===== src/rtl/imem_loader_pkg.sv =====
// Shared types and stream constants for the boot-time instruction-memory loader.
// Optional feature macro: IMEM_LOADER_CHECKSUM_EN adds the checksum state.
package imem_loader_pkg;

  localparam int unsigned GROUP_BYTES = 4;  // header, data and checksum fields are all 4 bytes

  typedef enum logic [2:0] {
    S_IDLE,
    S_HDR,
    S_DATA,
    S_WR,
`ifdef IMEM_LOADER_CHECKSUM_EN
    S_CHK,
`endif
    S_DONE,
    S_ERR
  } state_t;

  function automatic logic [31:0] word_addr(input logic [15:0] cnt);
    return {14'd0, cnt, 2'b00};
  endfunction

endpackage


===== src/rtl/imem_loader_byte_assembler.sv =====
// Shifts host bytes in MSB-first and flags the byte that completes a 4-byte group.
module imem_loader_byte_assembler
  import imem_loader_pkg::*;
(
  input  logic        clk,
  input  logic        rst_n,
  input  logic        clr,
  input  logic        en,
  input  logic [7:0]  byte_data,
  output logic [31:0] word,
  output logic [31:0] word_next,
  output logic        word_rdy
);

  logic [1:0] idx;

  assign word_next = {word[23:0], byte_data};
  assign word_rdy  = en && (idx == 2'(GROUP_BYTES - 1));

  always_ff @(posedge clk or negedge rst_n) begin
    if (!rst_n) begin
      idx  <= '0;
      word <= '0;
    end else if (clr) begin
      idx  <= '0;
      word <= '0;
    end else if (en) begin
      idx  <= idx + 2'd1;
      word <= word_next;
    end
  end

endmodule


===== src/rtl/imem_loader.sv =====
// Boot loader: assembles a big-endian word stream into IM while holding the CPU in reset.
// Define IMEM_LOADER_CHECKSUM_EN to require a trailing mod-2^32 checksum of the image.
module imem_loader
  import imem_loader_pkg::*;
#(
  parameter int unsigned IMEM_SIZE   = 1024,
  parameter int unsigned TIMEOUT_CYC = 65535
) (
  input  logic        CLK,
  input  logic        RST,
  input  logic        START,
  input  logic        BYTE_VALID,
  input  logic [7:0]  BYTE_DATA,
  output logic        BYTE_READY,
  input  logic [31:0] CPU_PC,
  output logic [31:0] IM_ADDR,
  output logic        IM_WE,
  output logic [31:0] IM_W_INS,
  output logic        CPU_HOLD,
  output logic        BUSY,
  output logic        DONE,
  output logic        ERR,
  output logic [15:0] WORD_CNT
);

`ifdef IMEM_LOADER_CHECKSUM_EN
  localparam state_t S_FIN = S_CHK;
  logic [31:0] csum;
`else
  localparam state_t S_FIN = S_DONE;
`endif

  state_t      state, state_next;
  logic [31:0] n_words, timer, word, word_next;
  logic [15:0] cnt;
  logic        accept, start_ok, timeout, last_wr, word_rdy;

  assign start_ok = START && (state == S_IDLE || state == S_DONE || state == S_ERR);
  assign accept   = BYTE_VALID && BYTE_READY;
  // BYTE_READY is high exactly in the states where the inactivity timer runs
  assign timeout  = BYTE_READY && !accept && (timer == 32'(TIMEOUT_CYC - 1));
  assign last_wr  = ({16'd0, cnt + 16'd1} == n_words);

  imem_loader_byte_assembler u_asm (
    .clk       (CLK),
    .rst_n     (RST),
    .clr       (start_ok),
    .en        (accept),
    .byte_data (BYTE_DATA),
    .word      (word),
    .word_next (word_next),
    .word_rdy  (word_rdy)
  );

  always_ff @(posedge CLK or negedge RST) begin
    if (!RST) state <= S_IDLE;
    else      state <= state_next;
  end

  always_comb begin
    state_next = state;
    case (state)
      S_IDLE, S_DONE, S_ERR: if (start_ok) state_next = S_HDR;
      S_HDR: begin
        if (timeout) state_next = S_ERR;
        else if (word_rdy) begin
          if (word_next > IMEM_SIZE) state_next = S_ERR;
          else if (word_next == '0)  state_next = S_FIN;
          else                       state_next = S_DATA;
        end
      end
      S_DATA: begin
        if (timeout)       state_next = S_ERR;
        else if (word_rdy) state_next = S_WR;
      end
      S_WR: state_next = last_wr ? S_FIN : S_DATA;
`ifdef IMEM_LOADER_CHECKSUM_EN
      S_CHK: begin
        if (timeout)       state_next = S_ERR;
        else if (word_rdy) state_next = (word_next == csum) ? S_DONE : S_ERR;
      end
`endif
      default: state_next = S_IDLE;
    endcase
  end

  always_comb begin
    BYTE_READY = 1'b0;
    CPU_HOLD   = 1'b0;
    BUSY       = 1'b0;
    DONE       = 1'b0;
    ERR        = 1'b0;
    IM_WE      = 1'b0;
    case (state)
      S_HDR, S_DATA: begin
        BYTE_READY = 1'b1;
        CPU_HOLD   = 1'b1;
        BUSY       = 1'b1;
      end
`ifdef IMEM_LOADER_CHECKSUM_EN
      S_CHK: begin
        BYTE_READY = 1'b1;
        CPU_HOLD   = 1'b1;
        BUSY       = 1'b1;
      end
`endif
      S_WR: begin
        CPU_HOLD = 1'b1;
        BUSY     = 1'b1;
        IM_WE    = 1'b1;
      end
      S_DONE: DONE = 1'b1;
      S_ERR: begin
        CPU_HOLD = 1'b1;
        ERR      = 1'b1;
      end
      default: ;
    endcase
    IM_ADDR  = CPU_HOLD ? word_addr(cnt) : CPU_PC;
    IM_W_INS = word;
    WORD_CNT = cnt;
  end

  always_ff @(posedge CLK or negedge RST) begin
    if (!RST) begin
      n_words <= '0;
      timer   <= '0;
      cnt     <= '0;
`ifdef IMEM_LOADER_CHECKSUM_EN
      csum    <= '0;
`endif
    end else if (start_ok) begin
      n_words <= '0;
      timer   <= '0;
      cnt     <= '0;
`ifdef IMEM_LOADER_CHECKSUM_EN
      csum    <= '0;
`endif
    end else begin
      if (state == S_HDR && word_rdy) n_words <= word_next;
      if (accept)          timer <= '0;
      else if (BYTE_READY) timer <= timer + 32'd1;
      if (state == S_WR) begin
        cnt  <= cnt + 16'd1;
`ifdef IMEM_LOADER_CHECKSUM_EN
        csum <= csum + word;
`endif
      end
    end
  end

endmodule

===== config.mk =====
export PLATFORM = asap7
export DESIGN_NAME = imem_loader
export DESIGN_NICKNAME = d
export VERILOG_FILES = /design/src/rtl/imem_loader_pkg.sv /design/src/rtl/imem_loader_byte_assembler.sv /design/src/rtl/imem_loader.sv
export SDC_FILE = /design/constraint.sdc
export NUM_CORES = 1
export LEC_CHECK = 0
export BUFFER_PORTS_ARGS = -buffer_cell BUFx2_ASAP7_75t_R
export CELL_PAD_IN_SITES_DETAIL_PLACEMENT = 0
export CELL_PAD_IN_SITES_GLOBAL_PLACEMENT = 1
export CORE_MARGIN = 2
export CORE_UTILIZATION = 45
export CORNER = TC
export CTS_CLUSTER_SIZE = 12
export DETAILED_ROUTE_END_ITERATION = 16
export PLACE_DENSITY = 0.81
export REMOVE_ABC_BUFFERS = 1
export SLEW_MARGIN = 20
export SYNTH_ARGS = -nofsm -noshare
export SYNTH_HDL_FRONTEND = slang
export SYNTH_SLANG_ARGS = --single-unit

===== constraint.sdc =====
# times in ps, capacitances in fF
create_clock -name CLK -period 440 [get_ports CLK]
set_input_delay 44 -clock CLK [delete_from_list [all_inputs] [get_ports CLK]]
set_output_delay 44 -clock CLK [all_outputs]
set_load 1 [all_outputs]

After elaboration in Yosys (flattened, before gate mapping)
Cells that the tools add are included.

Bits in registers: 117. Latch bits: 0. Bits in writable memories: 0. ROM bits: 0. Input port bits: 44. Memories kept: 0.

Add/sub/neg operators: 3. $mul: 0. Divide/modulo/power cells: 0. $lt $le $gt $ge: 1. Eq/ne operators: 11. Shift-type cells: 0. Multiplexer cells: 27. Bitwise gates (word level): 0. Reductions and logical operators: 20.

Operators by type and width (number): 2-to-1 mux 32 bit (8); adder 32 x 1 -> 32 bit (second input constant) (1); == test 16 x 32 -> 1 bit (1); == test 32 x 16 -> 1 bit (second input constant) (1); greater-than comparator 32 x 11 -> 1 bit (second input constant) (1); logical NOT 32 bit (1); 2-to-1 mux 16 bit (2); 2-to-1 mux 3 bit (8); adder 16 x 1 -> 16 bit (second input constant) (1); one-hot mux 3 bit (4 select lines) (1); == test 3 x 2 -> 1 bit (second input constant) (2); == test 3 bit (second input constant) (2); logical AND 1 bit (6); 2-to-1 mux 1 bit (6); != test 3 bit (second input constant) (2); nonzero test 2 bit (3); OR reduction 3 bit (2); 2-to-1 mux 2 bit (2); OR reduction 4 bit (1); == test 3 x 1 -> 1 bit (second input constant) (1); logical NOT 3 bit (1); AND reduction 3 bit (1); nonzero test 3 bit (1); adder 2 x 1 -> 2 bit (second input constant) (1); other kinds (5) (6).

Logic depth before layout (Yosys ltp)
Gate-level depths: netlist (run 1).

Depth after elaboration: 9. Mapped depth: 10. Gate-level depth less buffers: 7.

By module
Synthesis (run 1) repeated with hierarchy kept, for this count alone.

Cells, all modules: 761. Area total of the unflattened synthesis: 105.676 um2.

Modules (own cells, without submodules): imem_loader (instances 1, cells each 578, area an instance 80.015 um2, sequential area each 31.464 um2); imem_loader_byte_assembler (instances 1, cells each 183, area an instance 25.661 um2, sequential area each 12.889 um2).

Least setup slack after synthesis (run 1)
Ideal clock, no wire load.

Kind: flip-flop to flip-flop. From: register timer[8]. To: register timer[28]. Arrival time: 378.9 ps. Data required time: 421.3 ps. Path slack: 42.4 ps. Cell stages (with the launch flop): 10. Clock period less this slack: 397.6 ps. Cells stage by stage: DFFASRHQNx1 -> OR5x1 -> OR2x2 -> OR5x1 -> BUFx3 -> OR4x1 -> BUFx3 -> OR5x1 -> XOR2x2 -> AND2x2.

Cells in the longest elaborated chain, start to end: 4.

RTL lines: start: declaration (line imem_loader.sv:34) `logic [31:0] n_words, timer, word, word_next;`; start signal: assignment (line imem_loader.sv:142) `else if (BYTE_READY) timer <= timer + 32'd1;`; adder 32 x 1 -> 32 bit (line imem_loader.sv:142); 2-to-1 mux 32 bit (line imem_loader.sv:142); 2-to-1 mux 32 bit (line imem_loader.sv:141) `if (accept) timer <= '0;`; 2-to-1 mux 32 bit (line imem_loader.sv:132) `end else if (start_ok) begin`.

No other way between the ends. The select of a mux whose other input is x is not followed. A chain may end at the register's enable or synchronous reset.

Worst setup path in the final report (run 1)
Same ends and word-level chain as after synthesis.

==> results of run 1 <==
==> cell families after synthesis <==
kind of cell / after synthesis / synth area share [%]
compound gates: 152 / 16.98
xor+xnor: 36 / 5.888
buf+inv: 115 / 6.732
flops: 117 / 45.01
other cells: 1 / 0.04439
simple gates: 271 / 25.34
==> cells in the mapped netlist, types with 13 or more instances <==
cell and n:
AO21x1 42, BUFx2 39, OA211x2 35, NOR2x1 13, DFFASRHQNx1 117, XOR2x2 24
OR3x1 44, OR2x2 27, AND2x2 26, OR4x1 17, INVx1 68, AND3x1 69
OAI21x1 43, OA21x2 17, NAND2x1 43
==> worst max-delay path, delay by kind of cell, from the launching register on <==
kind | cells | cell delay [ps]
AND/OR/NAND/NOR | 6 | 279
flip-flops | 1 | 69
XOR/XNOR | 1 | 35
==> area by class of cell <==
| cell class | count | area (µm²) |
|---|---|---|
| multi-input combinational | 459 | 47.52 |
| clock buffer | 26 | 4.899 |
| tap | 108 | 3.149 |
| inverter | 69 | 3.033 |
| clock inverter | 2 | 0.1458 |
| sequential | 117 | 44.35 |
| timing repair buffer | 160 | 12.09 |
| fill | 1194 | 94.64 |
| tie | 117 | 5.118 |
==> through the flow <==
stage / utilization (%) / cell area (µm²)
4_1_cts: 55.94 / 120.2
3_3_place_gp: 53.25 / 114.5
3_5_place_dp: 53.25 / 114.5
5_1_grt: 55.97 / 120.3
6_report: 55.97 / 120.3
2_1_floorplan: - / 100.0
==> power by group through the flow <==
stage | clock network, µW | registers (µW) | logic [µW]
6_report | 349 | 446 | 782
5_1_grt | 363 | 453 | 827
4_1_cts | 352 | 446 | 788
3_5_place_dp | 0 | 451 | 784
3_3_place_gp | 0 | 451 | 783
2_1_floorplan | 0 | 444 | 577
==> layer usage <==
layer | vias to the layer above | global-route usage (%)
M5 | 0 | 2.352
M2 | 4168 | 17.43
M4 | 111 | 2.309
M1 | 2763 | -
M3 | 402 | 15.14
M7 | - | 0
M6 | 0 | 0
==> timing repair <==
item | in CTS | in global routing
hold buffers | 10 | 1
endpoints found under the hold margin | 53 | 5
setup endpoints to repair | 0 | 0
==> how the worst max path moves through the flow <==
stage	endpoint	slack, ps
global route	timer[28]	22
floorplan	state[1]	-34
finish	timer[28]	34
global placement	timer[28]	43
CTS	timer[28]	33
detailed placement	timer[28]	40
==> flip-flops by register name, indices dropped and copies added, names as in the netlist <==
signal and cells:
n_words 32, timer 32, u_asm.word 32, WORD_CNT 16, state 3, u_asm.idx 2
==> run summary, run 1 <==
vias per inst = 7.036
Fmax = 2.462 GHz
final worst slack = 33.83 ps
outcome = complete, no violations
startpoint class of the critical path = flip-flop
Post-CTS Setup Repair Bufs = 0
first drt pass iteration count = 4
clk root buf = BUFx4
setup_tns = 0 ps
WS Path Type = reg2reg
site row count = 54
final-stage net count = 985
Clock Pin Slew Worst Setup and Hold Paths = 14 ps
Max VDD drop = 0.003981 V
Reg2Reg Setup Slack = 34 ps
Port Buffers = 129
Final Hold Fails = 0
Tmin final = 406.2 ps
Vias = 7444
Net Sw Frac = 38.20%
Power per Cell Area = 13110 nW/µm²
post-synth top area cell = DFFASRHQNx1
path depth of the worst reg2reg path = 7
clk buf depth = 2
worst setup path startpoint = timer[8]
crit-path max cell delay = 69 ps
Gates resized, CTS repair = 0
GRT overflow = 0
pre-CTS setup slack = 40.29 ps
r2r endpoint = timer[28]
max_cap viols = 0
wire length on M4 = 191 µm
clock power share = 22.2%
clk_skew = 5.082 ps
post-synth top area share = 45.01%
Skew-Pair Late Insertion Delay = 83 ps
Die Area = 353.4 µm²
most used cell, CP = OR5x1
routed length on M2 = 835 µm
worst-margin pin slew = 177.7 ps
crit end category = flip-flop
Final period util = 92.31%
largest net degree at the start of global routing = 79
Max Slew Vio Count = 0
routed len/inst = 2.106 µm
Critical Path RT = 502 ps
CP max stage cell = DFFASRHQNx1
Post-synth ARST share = 100.0%
RSZ-0062 raised after global routing = false
DR iter-0 viols = 201
M3 WL = 1087 µm
Logic pwr share = 49.6%
drt drc = 0
Ys Warns = 1
hold_ws = 9.501 ps
commonest non-fill, non-tap cell in the layout = BUFx2
final wirelength = 2228 µm
cell area after synthesis = 98.55 µm²
crit path cell chain = OR5x1 -> OR2x2 -> OR5x1 -> OR4x1 -> OR5x1 -> XOR2x2 -> AND2x2
Avg Inst Size Synth = 0.1424 µm²
Tot Pwr = 1577 µW
Final GP Congestion = 0.5550
CTS tree = done
sequential share of power = 28.3%
IO Pins = 130
Static Leak = 0.08815 µW
area growth from synthesis to layout = 22.07%
commonest non-fill, non-tap cells in the layout = BUFx2 (140), DFFASRHQNx1 (117), TIEHIx1 (117)
switching pwr = 602.5 µW
clock sinks = 117
Final setup viols = 0
share of cells above drive strength 1 = 35.05%
Cells after Synth = 692
Routed Antenna Nets = 0
first-pass GRT wire length = 3462 µm
top post-synthesis cells by area = DFFASRHQNx1 (45%), AND3x1 (6.1%), OAI21x1 (5.1%)
die height = 18.80 µm
highest routed layer = M5
#FFs+latches synth = 117
die width = 18.80 µm
H-tree Lvls = 4
Core Region = 214.9 µm²
Ant. Diodes = 0
max_slew headroom = 44.48%
critical-path maximum fanout = 9
CTS Buf Count = 17
Int Pwr = 974.7 µW
placed cells = 1019
Yosys cell types = 36
worst hold path class = in2async
Post-synth top flop = DFFASRHQNx1
Starting Density = 45.85%
Finished Layout Cells = 1058
Critical R2R Launch = timer[8]
register area share after synthesis = 45.01%
hpwl dp = 1628 µm
GRT Overall Usage = 7.598%
crit path DAT = 468 ps
vias in the first global route = 6637
Power figures use the tool's default switching activity.
==> inputs of run 2 (changes only) <==
--- a/config.mk
+++ b/config.mk
@@ -11,6 +11,7 @@
 export CORE_MARGIN = 2
 export CORE_UTILIZATION = 45
 export CORNER = TC
+export CTS_BUF_LIST = BUFx2_ASAP7_75t_R
 export CTS_CLUSTER_SIZE = 12
 export DETAILED_ROUTE_END_ITERATION = 16
 export PLACE_DENSITY = 0.81
==> run summary, run 2 (synthesis gave the netlist of run 1 again) <==
CTS Buf Count = 17
first drt pass iteration count = 3
# fillers = 1218
clk_skew = 8.383 ps
area of the multi-input gates = 47.52 µm²
CTS tree = done
routed len/inst = 2.090 µm
share of cells above drive strength 1 = 35.05%
Fmax = 2.440 GHz
hpwl dp = 1628 µm
commonest non-fill, non-tap cell in the layout = BUFx2
Skew-Pair Late Insertion Delay = 80 ps
RSZ-0062 raised after global routing = false
clock sinks = 117
crit path DAT = 470 ps
Clock Pin Slew Worst Setup and Hold Paths = 32 ps
Critical Path RT = 500 ps
vias in the first global route = 6614
max_cap viols = 0
DR iter-0 viols = 197
Die Area = 353.4 µm²
max_slew headroom = 42.39%
IO Pins = 130
Hold Buf Count CTS = 10
crit end category = flip-flop
Final GP Congestion = 0.5550
WS Path Type = reg2reg
Max Slew Vio Count = 0
sequential cell area = 44.35 µm²
Starting Density = 45.85%
area growth from synthesis to layout = 18.91%
GRT overflow = 0
Routed Antenna Nets = 0
clk buf depth = 2
vias per inst = 7.009
final wirelength = 2211 µm
Static Leak = 0.08264 µW
worst setup path startpoint = timer[8]
Core Region = 214.9 µm²
Tmin final = 409.9 ps
placed cells = 1019
drt drc = 0
Largest regs = n_words: 32 flops, timer: 32 flops, u_asm.word: 32 flops
site row count = 54
r2r endpoint = timer[28]
worst hold path class = in2async
Final Hold Fails = 0
outcome = complete, no violations
Post-CTS Setup Repair Bufs = 0
die height = 18.80 µm
final core occ = 54.52%
clk root buf = BUFx2
largest net degree at the start of global routing = 79
Port Buffers = 129
Vias = 7416
Reg2Reg Setup Slack = 30 ps
path depth of the worst reg2reg path = 7
GRT Overall Usage = 7.508%
startpoint class of the critical path = flip-flop
critical-path maximum fanout = 9
Final setup viols = 0
Ant. Diodes = 0
Final period util = 93.16%
Power per Cell Area = 11810 nW/µm²
Max VDD drop = 0.003823 V
final-stage net count = 985
Gates resized, CTS repair = 0
worst-margin pin slew = 184.3 ps
Tot Pwr = 1383 µW
first-pass GRT wire length = 3442 µm
Critical R2R Launch = timer[8]
commonest non-fill, non-tap cells in the layout = BUFx2 (157), DFFASRHQNx1 (117), TIEHIx1 (117)
die width = 18.80 µm
Finished Layout Cells = 1058
H-tree Lvls = 4
==> run 2: per-stage QoR <==
stage / hold slack, ps / cell area, µm² / setup TNS [ps] / setup WS, ps
2_1_floorplan: 22.84 / 100.0 / -443.2 / -33.94
3_3_place_gp: 55.83 / 114.5 / 0 / 43.24
3_5_place_dp: 56.08 / 114.5 / 0 / 40.29
4_1_cts: 5.531 / 117.1 / 0 / 29.97
5_1_grt: 4.086 / 117.2 / 0 / 15.12
6_report: 2.989 / 117.2 / 0 / 30.11
==> run 2: worst max-delay path: stages (launching register included) <==
cell and delay, ps:
DFFASRHQNx1 74, OR5x1 57, OR2x2 28, OR5x1 52
OR4x1 66, OR5x1 57, XOR2x2 35, AND2x2 19
==> run 2: routing by layer <==
metal	track usage (%)	vias up	routed length, µm
M1	-	2763	-
M2	17.16	4159	824
M3	15.13	394	1086
M4	2.666	100	198
M5	1.756	0	102
M6	0	0	0
M7	0	-	0
==> run 2: final cells by class <==
cell class                      instances  share of cell area, %
Sequential cell                       117                  37.85
Clock buffer                           18                  1.120
Tap cell                              108                  2.688
Timing Repair Buffer                  160                  10.31
Clock inverter                         10                 0.5226
Inverter                               69                  2.588
Multi-Input combinational cell        459                  40.55
Tie cell                              117                  4.367
==> run 2: how the worst max path moves through the flow <==
stage                  to  slack (ps)
2_1_floorplan    state[1]         -34
3_3_place_gp    timer[28]          43
3_5_place_dp    timer[28]          40
4_1_cts         timer[28]          30
5_1_grt        IM_ADDR[8]          15
6_report        timer[28]          30
==> run 2: where the power goes <==
part	internal [µW]	leakage [µW]	switching (µW)
registers	360	0.0180	83.0
clock network	47.0	0.00179	112
logic	386	0.0628	396
